==> src/rtl/ctrl_pkg.sv <==
// ctrl_pkg: shared constants for the multicycle MIPS-subset controller and
// its datapath. It holds the opcode/funct codes, the FSM state encoding,
// the ULA operation codes, every mux-select encoding and the control-word
// struct. It also holds the datapath constants that the mux inputs
// reference (SP reset value and the exception vector addresses).
package ctrl_pkg;

  // Datapath constants; the controller only selects them.
  localparam int SP_RESET_VAL = 227;
  localparam int EXC_ADDR_OPC = 253;
  localparam int EXC_ADDR_OVF = 254;

  localparam logic [5:0] OP_RTYPE = 6'h00;
  localparam logic [5:0] OP_J     = 6'h02;
  localparam logic [5:0] OP_BEQ   = 6'h04;
  localparam logic [5:0] OP_BNE   = 6'h05;
  localparam logic [5:0] OP_ADDI  = 6'h08;
  localparam logic [5:0] OP_LW    = 6'h23;
  localparam logic [5:0] OP_SW    = 6'h2B;

  localparam logic [5:0] FN_ADD = 6'h20;
  localparam logic [5:0] FN_SUB = 6'h22;
  localparam logic [5:0] FN_AND = 6'h24;

  typedef enum logic [4:0] {
    S_RESET   = 5'd0,
    S_FETCH   = 5'd1,
    S_DECODE  = 5'd2,
    S_RTYPE   = 5'd3,
    S_ADDI    = 5'd4,
    S_LW      = 5'd5,
    S_SW      = 5'd6,
    S_BRANCH  = 5'd7,
    S_JUMP    = 5'd8,
    S_EXC_OPC = 5'd9,
    S_EXC_OVF = 5'd10
  } state_t;

  localparam logic [2:0] ULA_LOAD = 3'b000;
  localparam logic [2:0] ULA_ADD  = 3'b001;
  localparam logic [2:0] ULA_SUB  = 3'b010;
  localparam logic [2:0] ULA_AND  = 3'b011;
  localparam logic [2:0] ULA_CMP  = 3'b111;

  localparam logic       A_PC = 1'b0;
  localparam logic       A_A  = 1'b1;

  localparam logic [1:0] B_B       = 2'b00;
  localparam logic [1:0] B_FOUR    = 2'b01;
  localparam logic [1:0] B_SEXT    = 2'b10;
  localparam logic [1:0] B_SEXT_SH = 2'b11;

  localparam logic [1:0] WREG_RT = 2'b00;
  localparam logic [1:0] WREG_RD = 2'b01;
  localparam logic [1:0] WREG_29 = 2'b10;
  localparam logic [1:0] WREG_31 = 2'b11;

  localparam logic [2:0] WDATA_ALU = 3'b000;
  localparam logic [2:0] WDATA_MDR = 3'b001;
  localparam logic [2:0] WDATA_SP  = 3'b010;

  localparam logic [2:0] MEM_PC      = 3'b000;
  localparam logic [2:0] MEM_ALU     = 3'b001;
  localparam logic [2:0] MEM_EXC_OPC = 3'b010;
  localparam logic [2:0] MEM_EXC_OVF = 3'b011;

  localparam logic [2:0] PC_ULA  = 3'b000;
  localparam logic [2:0] PC_ALU  = 3'b001;
  localparam logic [2:0] PC_JUMP = 3'b010;
  localparam logic [2:0] PC_MDR  = 3'b011;

  typedef struct packed {
    logic       pc_w;
    logic       mem_w;
    logic       ir_w;
    logic       mdr_w;
    logic       rb_w;
    logic       ab_w;
    logic       alu_w;
    logic       epc_w;
    logic [2:0] ula_c;
    logic       sel_a;
    logic [1:0] sel_b;
    logic [1:0] sel_wreg;
    logic [2:0] sel_wdata;
    logic [2:0] sel_mem;
    logic [2:0] sel_pcsrc;
    logic       rst_out;
  } ctrl_t;

  function automatic logic [2:0] funct_ula(logic [5:0] funct);
    case (funct)
      FN_ADD:  return ULA_ADD;
      FN_SUB:  return ULA_SUB;
      FN_AND:  return ULA_AND;
      default: return ULA_LOAD;
    endcase
  endfunction

  // Execute state chosen at the end of DECODE.
  function automatic state_t dispatch(logic [5:0] opcode, logic [5:0] funct);
    case (opcode)
      OP_RTYPE:       return (funct == FN_ADD || funct == FN_SUB || funct == FN_AND)
                             ? S_RTYPE : S_EXC_OPC;
      OP_ADDI:        return S_ADDI;
      OP_LW:          return S_LW;
      OP_SW:          return S_SW;
      OP_BEQ, OP_BNE: return S_BRANCH;
      OP_J:           return S_JUMP;
      default:        return S_EXC_OPC;
    endcase
  endfunction

endpackage

==> src/rtl/ctrl_decode.sv <==
// ctrl_decode: purely combinational decode of the controller.
// Inputs : state, cnt (cycle within state), opcode, funct, of, eq.
// Outputs: ctl (Moore control word from state/cnt, with eq gating the
//          branch PC write) and nxt (next state).
module ctrl_decode
  import ctrl_pkg::*;
(
  input  state_t      state,
  input  logic [2:0]  cnt,
  input  logic [5:0]  opcode,
  input  logic [5:0]  funct,
  input  logic        of,
  input  logic        eq,
  output ctrl_t       ctl,
  output state_t      nxt
);

  always_comb begin
    nxt = state;
    case (state)
      S_RESET:  nxt = S_FETCH;
      S_FETCH:  if (cnt == 3'd2) nxt = S_DECODE;
      S_DECODE: if (cnt == 3'd1) nxt = dispatch(opcode, funct);
      // Only add/sub reach the overflow trap; and never overflows.
      S_RTYPE:  if (cnt == 3'd0) begin
                  if (of && funct != FN_AND) nxt = S_EXC_OVF;
                end else nxt = S_FETCH;
      S_ADDI:   if (cnt == 3'd0) begin
                  if (of) nxt = S_EXC_OVF;
                end else nxt = S_FETCH;
      S_LW:     if (cnt == 3'd4) nxt = S_FETCH;
      S_SW:     if (cnt == 3'd1) nxt = S_FETCH;
      S_BRANCH, S_JUMP: nxt = S_FETCH;
      S_EXC_OPC, S_EXC_OVF: if (cnt == 3'd4) nxt = S_FETCH;
      default:  nxt = S_RESET;
    endcase
  end

  always_comb begin
    ctl = '0;
    case (state)
      S_RESET: begin
        ctl.rb_w      = 1'b1;
        ctl.sel_wreg  = WREG_29;
        ctl.sel_wdata = WDATA_SP;
      end
      S_FETCH: begin
        // PC+4 stays on the ULA through c2 so the PC write picks it up.
        ctl.sel_mem = MEM_PC;
        ctl.sel_a   = A_PC;
        ctl.sel_b   = B_FOUR;
        ctl.ula_c   = ULA_ADD;
        if (cnt == 3'd2) begin
          ctl.ir_w      = 1'b1;
          ctl.pc_w      = 1'b1;
          ctl.sel_pcsrc = PC_ULA;
        end
      end
      S_DECODE: if (cnt == 3'd0) begin
        ctl.ab_w  = 1'b1;
        ctl.alu_w = 1'b1;
        ctl.sel_a = A_PC;
        ctl.sel_b = B_SEXT_SH;
        ctl.ula_c = ULA_ADD;
      end
      S_RTYPE, S_ADDI: if (cnt == 3'd0) begin
        ctl.sel_a = A_A;
        ctl.sel_b = (state == S_ADDI) ? B_SEXT : B_B;
        ctl.ula_c = (state == S_ADDI) ? ULA_ADD : funct_ula(funct);
        ctl.alu_w = 1'b1;
      end else begin
        ctl.rb_w      = 1'b1;
        ctl.sel_wreg  = (state == S_ADDI) ? WREG_RT : WREG_RD;
        ctl.sel_wdata = WDATA_ALU;
      end
      S_LW, S_SW: case (cnt)
        3'd0: begin
          ctl.sel_a = A_A;
          ctl.sel_b = B_SEXT;
          ctl.ula_c = ULA_ADD;
          ctl.alu_w = 1'b1;
        end
        3'd1, 3'd2: begin
          ctl.sel_mem = MEM_ALU;
          ctl.mem_w   = (state == S_SW);
        end
        3'd3: ctl.mdr_w = 1'b1;
        default: begin
          ctl.rb_w      = 1'b1;
          ctl.sel_wreg  = WREG_RT;
          ctl.sel_wdata = WDATA_MDR;
        end
      endcase
      S_BRANCH: begin
        ctl.sel_a     = A_A;
        ctl.sel_b     = B_B;
        ctl.ula_c     = ULA_CMP;
        ctl.sel_pcsrc = PC_ALU;
        ctl.pc_w      = (opcode == OP_BEQ) ? eq : !eq;
      end
      S_JUMP: begin
        ctl.pc_w      = 1'b1;
        ctl.sel_pcsrc = PC_JUMP;
      end
      S_EXC_OPC, S_EXC_OVF: case (cnt)
        3'd0: begin
          // EPC <= PC-4: PC was already advanced during FETCH.
          ctl.epc_w = 1'b1;
          ctl.sel_a = A_PC;
          ctl.sel_b = B_FOUR;
          ctl.ula_c = ULA_SUB;
        end
        3'd1, 3'd2: ctl.sel_mem = (state == S_EXC_OVF) ? MEM_EXC_OVF : MEM_EXC_OPC;
        3'd3: ctl.mdr_w = 1'b1;
        default: begin
          ctl.pc_w      = 1'b1;
          ctl.sel_pcsrc = PC_MDR;
        end
      endcase
      default: ctl = '0;
    endcase
  end

endmodule

==> src/rtl/ctrl_unit_mc.sv <==
// ctrl_unit_mc: multicycle control FSM for the MIPS-subset datapath.
// Inputs : clk, reset (sync, active-high), opcode/funct from IR, ULA of/eq.
// Outputs: datapath write enables, ula_c, mux selects, rst_out, state_dbg.
// Holds the state/counter registers; decode lives in ctrl_decode.
module ctrl_unit_mc
  import ctrl_pkg::*;
(
  input  logic       clk,
  input  logic       reset,
  input  logic [5:0] opcode,
  input  logic [5:0] funct,
  input  logic       of,
  input  logic       eq,
  output logic       pc_w,
  output logic       mem_w,
  output logic       ir_w,
  output logic       mdr_w,
  output logic       rb_w,
  output logic       ab_w,
  output logic       alu_w,
  output logic       epc_w,
  output logic [2:0] ula_c,
  output logic       m_sel_a,
  output logic [1:0] m_sel_b,
  output logic [1:0] m_sel_wreg,
  output logic [2:0] m_sel_wdata,
  output logic [2:0] m_sel_mem,
  output logic [2:0] m_sel_pcsrc,
  output logic       rst_out,
  output logic [4:0] state_dbg
);

  state_t     state, nxt;
  logic [2:0] cnt;
  ctrl_t      ctl_d, ctl;

  ctrl_decode u_dec (
    .state  (state),
    .cnt    (cnt),
    .opcode (opcode),
    .funct  (funct),
    .of     (of),
    .eq     (eq),
    .ctl    (ctl_d),
    .nxt    (nxt)
  );

  // Counter restarts whenever the state changes.
  always_ff @(posedge clk) begin
    if (reset) begin
      state <= S_RESET;
      cnt   <= '0;
    end else begin
      state <= nxt;
      cnt   <= (nxt != state) ? 3'd0 : cnt + 3'd1;
    end
  end

  // Reset masks the decoded word combinationally so an aborted instruction
  // asserts nothing in the cycle reset is seen.
  always_comb begin
    ctl = ctl_d;
    if (reset) begin
      ctl         = '0;
      ctl.rst_out = 1'b1;
    end
  end

  assign pc_w        = ctl.pc_w;
  assign mem_w       = ctl.mem_w;
  assign ir_w        = ctl.ir_w;
  assign mdr_w       = ctl.mdr_w;
  assign rb_w        = ctl.rb_w;
  assign ab_w        = ctl.ab_w;
  assign alu_w       = ctl.alu_w;
  assign epc_w       = ctl.epc_w;
  assign ula_c       = ctl.ula_c;
  assign m_sel_a     = ctl.sel_a;
  assign m_sel_b     = ctl.sel_b;
  assign m_sel_wreg  = ctl.sel_wreg;
  assign m_sel_wdata = ctl.sel_wdata;
  assign m_sel_mem   = ctl.sel_mem;
  assign m_sel_pcsrc = ctl.sel_pcsrc;
  assign rst_out     = ctl.rst_out;
  assign state_dbg   = state;

endmodule
==> config.mk <==
export PLATFORM = ihp-sg13g2
export DESIGN_NAME = ctrl_unit_mc
export DESIGN_NICKNAME = d
export VERILOG_FILES = /design/src/rtl/ctrl_pkg.sv /design/src/rtl/ctrl_decode.sv /design/src/rtl/ctrl_unit_mc.sv
export SDC_FILE = /design/constraint.sdc
export NUM_CORES = 1
export LEC_CHECK = 0
export BUFFER_PORTS_ARGS = -buffer_cell sg13g2_buf_4
export CAP_MARGIN = 15
export CORE_UTILIZATION = 43
export CTS_CLUSTER_DIAMETER = 40
export DETAILED_ROUTE_END_ITERATION = 8
export GPL_TIMING_DRIVEN = 0
export HOLD_SLACK_MARGIN = 0.03
export PLACE_DENSITY = 0.75
export REMOVE_ABC_BUFFERS = 1
export SLEW_MARGIN = 20
export SYNTH_ARGS = -nofsm -noshare
export SYNTH_HDL_FRONTEND = slang
export SYNTH_SLANG_ARGS = --single-unit
==> constraint.sdc <==
create_clock -name clk -period 1.6 [get_ports clk]
set_input_delay 0.24 -clock clk [delete_from_list [all_inputs] [get_ports clk]]
set_output_delay 0.24 -clock clk [all_outputs]
set_load 0.05 [all_outputs]
==> summary.md <==
| Metric | Value |
|---|---|
| Status | finished clean |
| Port Buffers | 42 |
| Initial antenna violation count | 0 |
| RR Startpoint | cnt[1] |
| CP Data Required Time | 1.64 ns |
| Global-route wire length before repair | 8500 µm |
| Routability cong. | 0.472 |
| Internal power | 0.421 mW |
| DRC viols | 0 |
| Cells on worst reg2reg path | 9 |
| Fin Setup TNS | 0 ns |
| WL per Instance | 21.8 µm |
| Post-synthesis compound-gate area fraction | 22.8% |
| Worst min-delay path category | in -> reg |
| Worst hold slack | 0.380 ns |
| Cell Rows | 18 |
| Combinational share of power | 39.7% |
| Main combinational cell family by area after synthesis | simple AND/OR/NAND/NOR gates |
| Routed WL | 5480 µm |
| Iteration-0 DRC Markers | 141 |
| Initial core utilization | 44.3% |
| Worst Hold Path EP | state_dbg[2] |
| Fraction of layout cells with a size suffix above 1 | 27.1% |
| Fin. Hold Viols | 0 |
| CTS tree | done |
| Vias | 1516 |
| ANT cells | 0 |
| Flop pwr share | 41.8% |
| Clock transition at path regs | 0.04 ns |
| Sink Count | 7 |
| Lkg Pwr | 134 nW |
| Max FO, Critical Path | 8 |
| Maxcap violations | 0 |
| All-Layer GR Usage | 6.56% |
| Terminus of the critical flop-to-flop path | cnt[2] |
| Final min period | 1.52 ns |
| Switching share of power | 30.9% |
| Peak VDD IR | 4400 µV |
| Layout area overhead | 37.9% |
| TAP cells | 0 |
| Most frequent cells in the layout | 48 x buf_4, 21 x nor2_1, 19 x buf_1 |
| Nets | 268 |
| Seq cells post-synth | 7 |
| Core area | 0.00474 mm² |
| Most common cell after layout, fill and taps aside | buf_4 |
| Slew HR | 88.8% |
| Mux cell area share after synthesis | 0% |
| Pin count of the biggest net entering global routing | 9 |
| Max-fanout violation count | 0 |
| Sequential fraction of the synthesis area | 16.3% |
| Cells after Synth | 186 |
| CP Launch Point | cnt[1] |
| FMAX | 660 MHz |
| R2R setup slack | 0.08 ns |
| Post-DP HPWL | 4320 µm |
| DRT Pass-1 Iters | 4 |
| Hold Buf Count CTS | 0 |
| Critical Path Sink Type | register |
| Simple-Gate Fraction of Synth Area | 44.7% |
| Worst Path Arrival | 1.56 ns |
| Die boundary height | 105 µm |
| Area of the die | 0.0110 mm² |
| Worst skew pair latency | 0.16 ns |
| Hold Startpoint | opcode[4] |
| Clock buffer depth | 2 |
| Crit Path Category | reg -> reg |
| Clock network power share | 18.5% |
| Total global routing overflow | 0 |
| Vias in the first global route | 1418 |
| Syn. warnings | 1 |
| Skew final | 0.00175 ns |
| Sw Pwr | 0.188 mW |
| WHS Path Cells | 4 |
| Worst-Margin Slew | 0.280 ns |
| Number of buffers created by CTS | 3 |
| Design Power | 0.609 mW |
| Syn Std Cell Area | 0.00210 mm² |
| CTS root buf | buf_4 |
| PD cells | 210 mW/mm² |
| Synth Area per Inst | 11.3 µm² |
| Vias per cell | 6.04 |
| XOR/XNOR Fraction of Synth Area | 2.77% |
| Critical path launch point type | register |
| H-tree depth | 1 |
| Ratio of final minimum period to clock period | 94.8% |
| Fin. max-slew vios | 0 |
| Remaining antenna violation count after routing | 0 |
| Unique cell type count in the Yosys netlist | 35 |
| # IOs | 47 |
| Die span in x | 105 µm |
| Final setup fails | 0 |
[final cells by class]
type                    count  area (µm²)
repair buffers             68         871
inverters                   8        43.5
tie cells                  11        79.8
clock buffers               3        43.5
clock inverters             1        5.44
fillers                   275        1840
flip-flops and latches      7         352
multi-input cells         153        1500
[cells in the mapped netlist]
cell,instances,area (µm²)
dfrbpq_1,7,343
or3_2,1,14.5
or4_1,1,14.5
buf_8,1,23.6
xnor2_1,1,14.5
o21ai_1,13,118
nor2b_1,15,136
nor4_2,1,21.8
a22oi_1,5,54.2
tiehi,1,7.26
xor2_1,3,43.5
buf_16,1,45.4
nand2b_1,5,45.4
a221oi_1,4,58.1
or2_1,6,54.4
nor3_2,1,16.3
nand4_1,5,54.4
nor2_1,22,160
nor4_1,8,87.1
or3_1,1,12.7
buf_4,7,102
nand3_1,4,36.3
buf_1,6,43.5
and3_1,2,25.4
inv_1,8,43.5
nand3b_1,1,12.7
nor3_1,7,63.5
a21oi_2,1,14.5
buf_2,1,9.07
a21oi_1,16,145
tielo,1,7.26
and4_1,1,14.5
nand2_1,17,123
a21o_1,7,88.9
and2_1,5,45.4
[kinds of logic after synthesis]
logic type | after synthesis
xor gates and xnor gates | 4
and+or+nand+nor | 103
AOI/OAI and AO/OA | 46
buffers and inverters | 24
other | 2
DFF | 7
[routing by layer]
| metal | routed length, µm | global-route usage [%] | vias to the layer above | part of all wire [%] |
|---|---|---|---|---|
| Metal1 | - | - | 771 | - |
| Metal3 | 2300 | 9.62 | 45 | 42 |
| Metal5 | 0 | 0 | - | 0 |
| Metal4 | 234 | 0 | 0 | 4.3 |
| Metal2 | 2940 | 17.6 | 700 | 54 |
[flip-flops by register name (all words and copies together), names as in the netlist]
name	flops
state_dbg	4
cnt	3
[timing repair]
action | in CTS | in global routing
pin swaps | 2 | 7
hold endpoints to repair | 0 | 0
setup buffers | 4 | 10
setup endpoints to repair | 7 | 9
resized for setup | 10 | 18
[critical path, stage by stage, from the launching register on]
cell	delay, ns
dfrbpq_2	0.19
buf_8	0.08
or3_1	0.21
a21oi_2	0.08
o21ai_1	0.06
a221oi_1	0.28
a21o_1	0.18
nand3_1	0.15
buf_1	0.11
nor2b_1	0.05
[how the worst max path moves through the flow]
stage                          end  slack (ns)  depth (start not counted)
floorplan           m_sel_wdata[1]       -0.43                          2
global placement            cnt[1]       0.008                          7
detailed placement          cnt[1]       -0.12                          9
CTS                          alu_w      -0.006                          7
global route                cnt[2]       -0.02                          9
finish                      cnt[2]        0.08                          9
[power groups by stage]
| stage | clock, mW | sequential, mW | combinational [mW] |
|---|---|---|---|
| floorplan | 0 | 0.265 | 0.122 |
| global placement | 0 | 0.265 | 0.196 |
| detailed placement | 0 | 0.250 | 0.219 |
| CTS | 0.114 | 0.247 | 0.229 |
| global route | 0.120 | 0.255 | 0.262 |
| finish | 0.113 | 0.254 | 0.242 |
[through the flow]
stage / setup slack (ns) / std cells / instance area (µm²) / utilization [%]
2_1_floorplan: -0.435 / 179 / 1940 / -
3_3_place_gp: 0.00831 / 221 / 2550 / 53.9
3_5_place_dp: -0.118 / 236 / 2660 / 56.2
4_1_cts: -0.00598 / 244 / 2770 / 58.5
5_1_grt: -0.0178 / 251 / 2890 / 61.1
6_report: 0.0838 / 251 / 2890 / 61.1
Power figures use the tool's default switching activity.
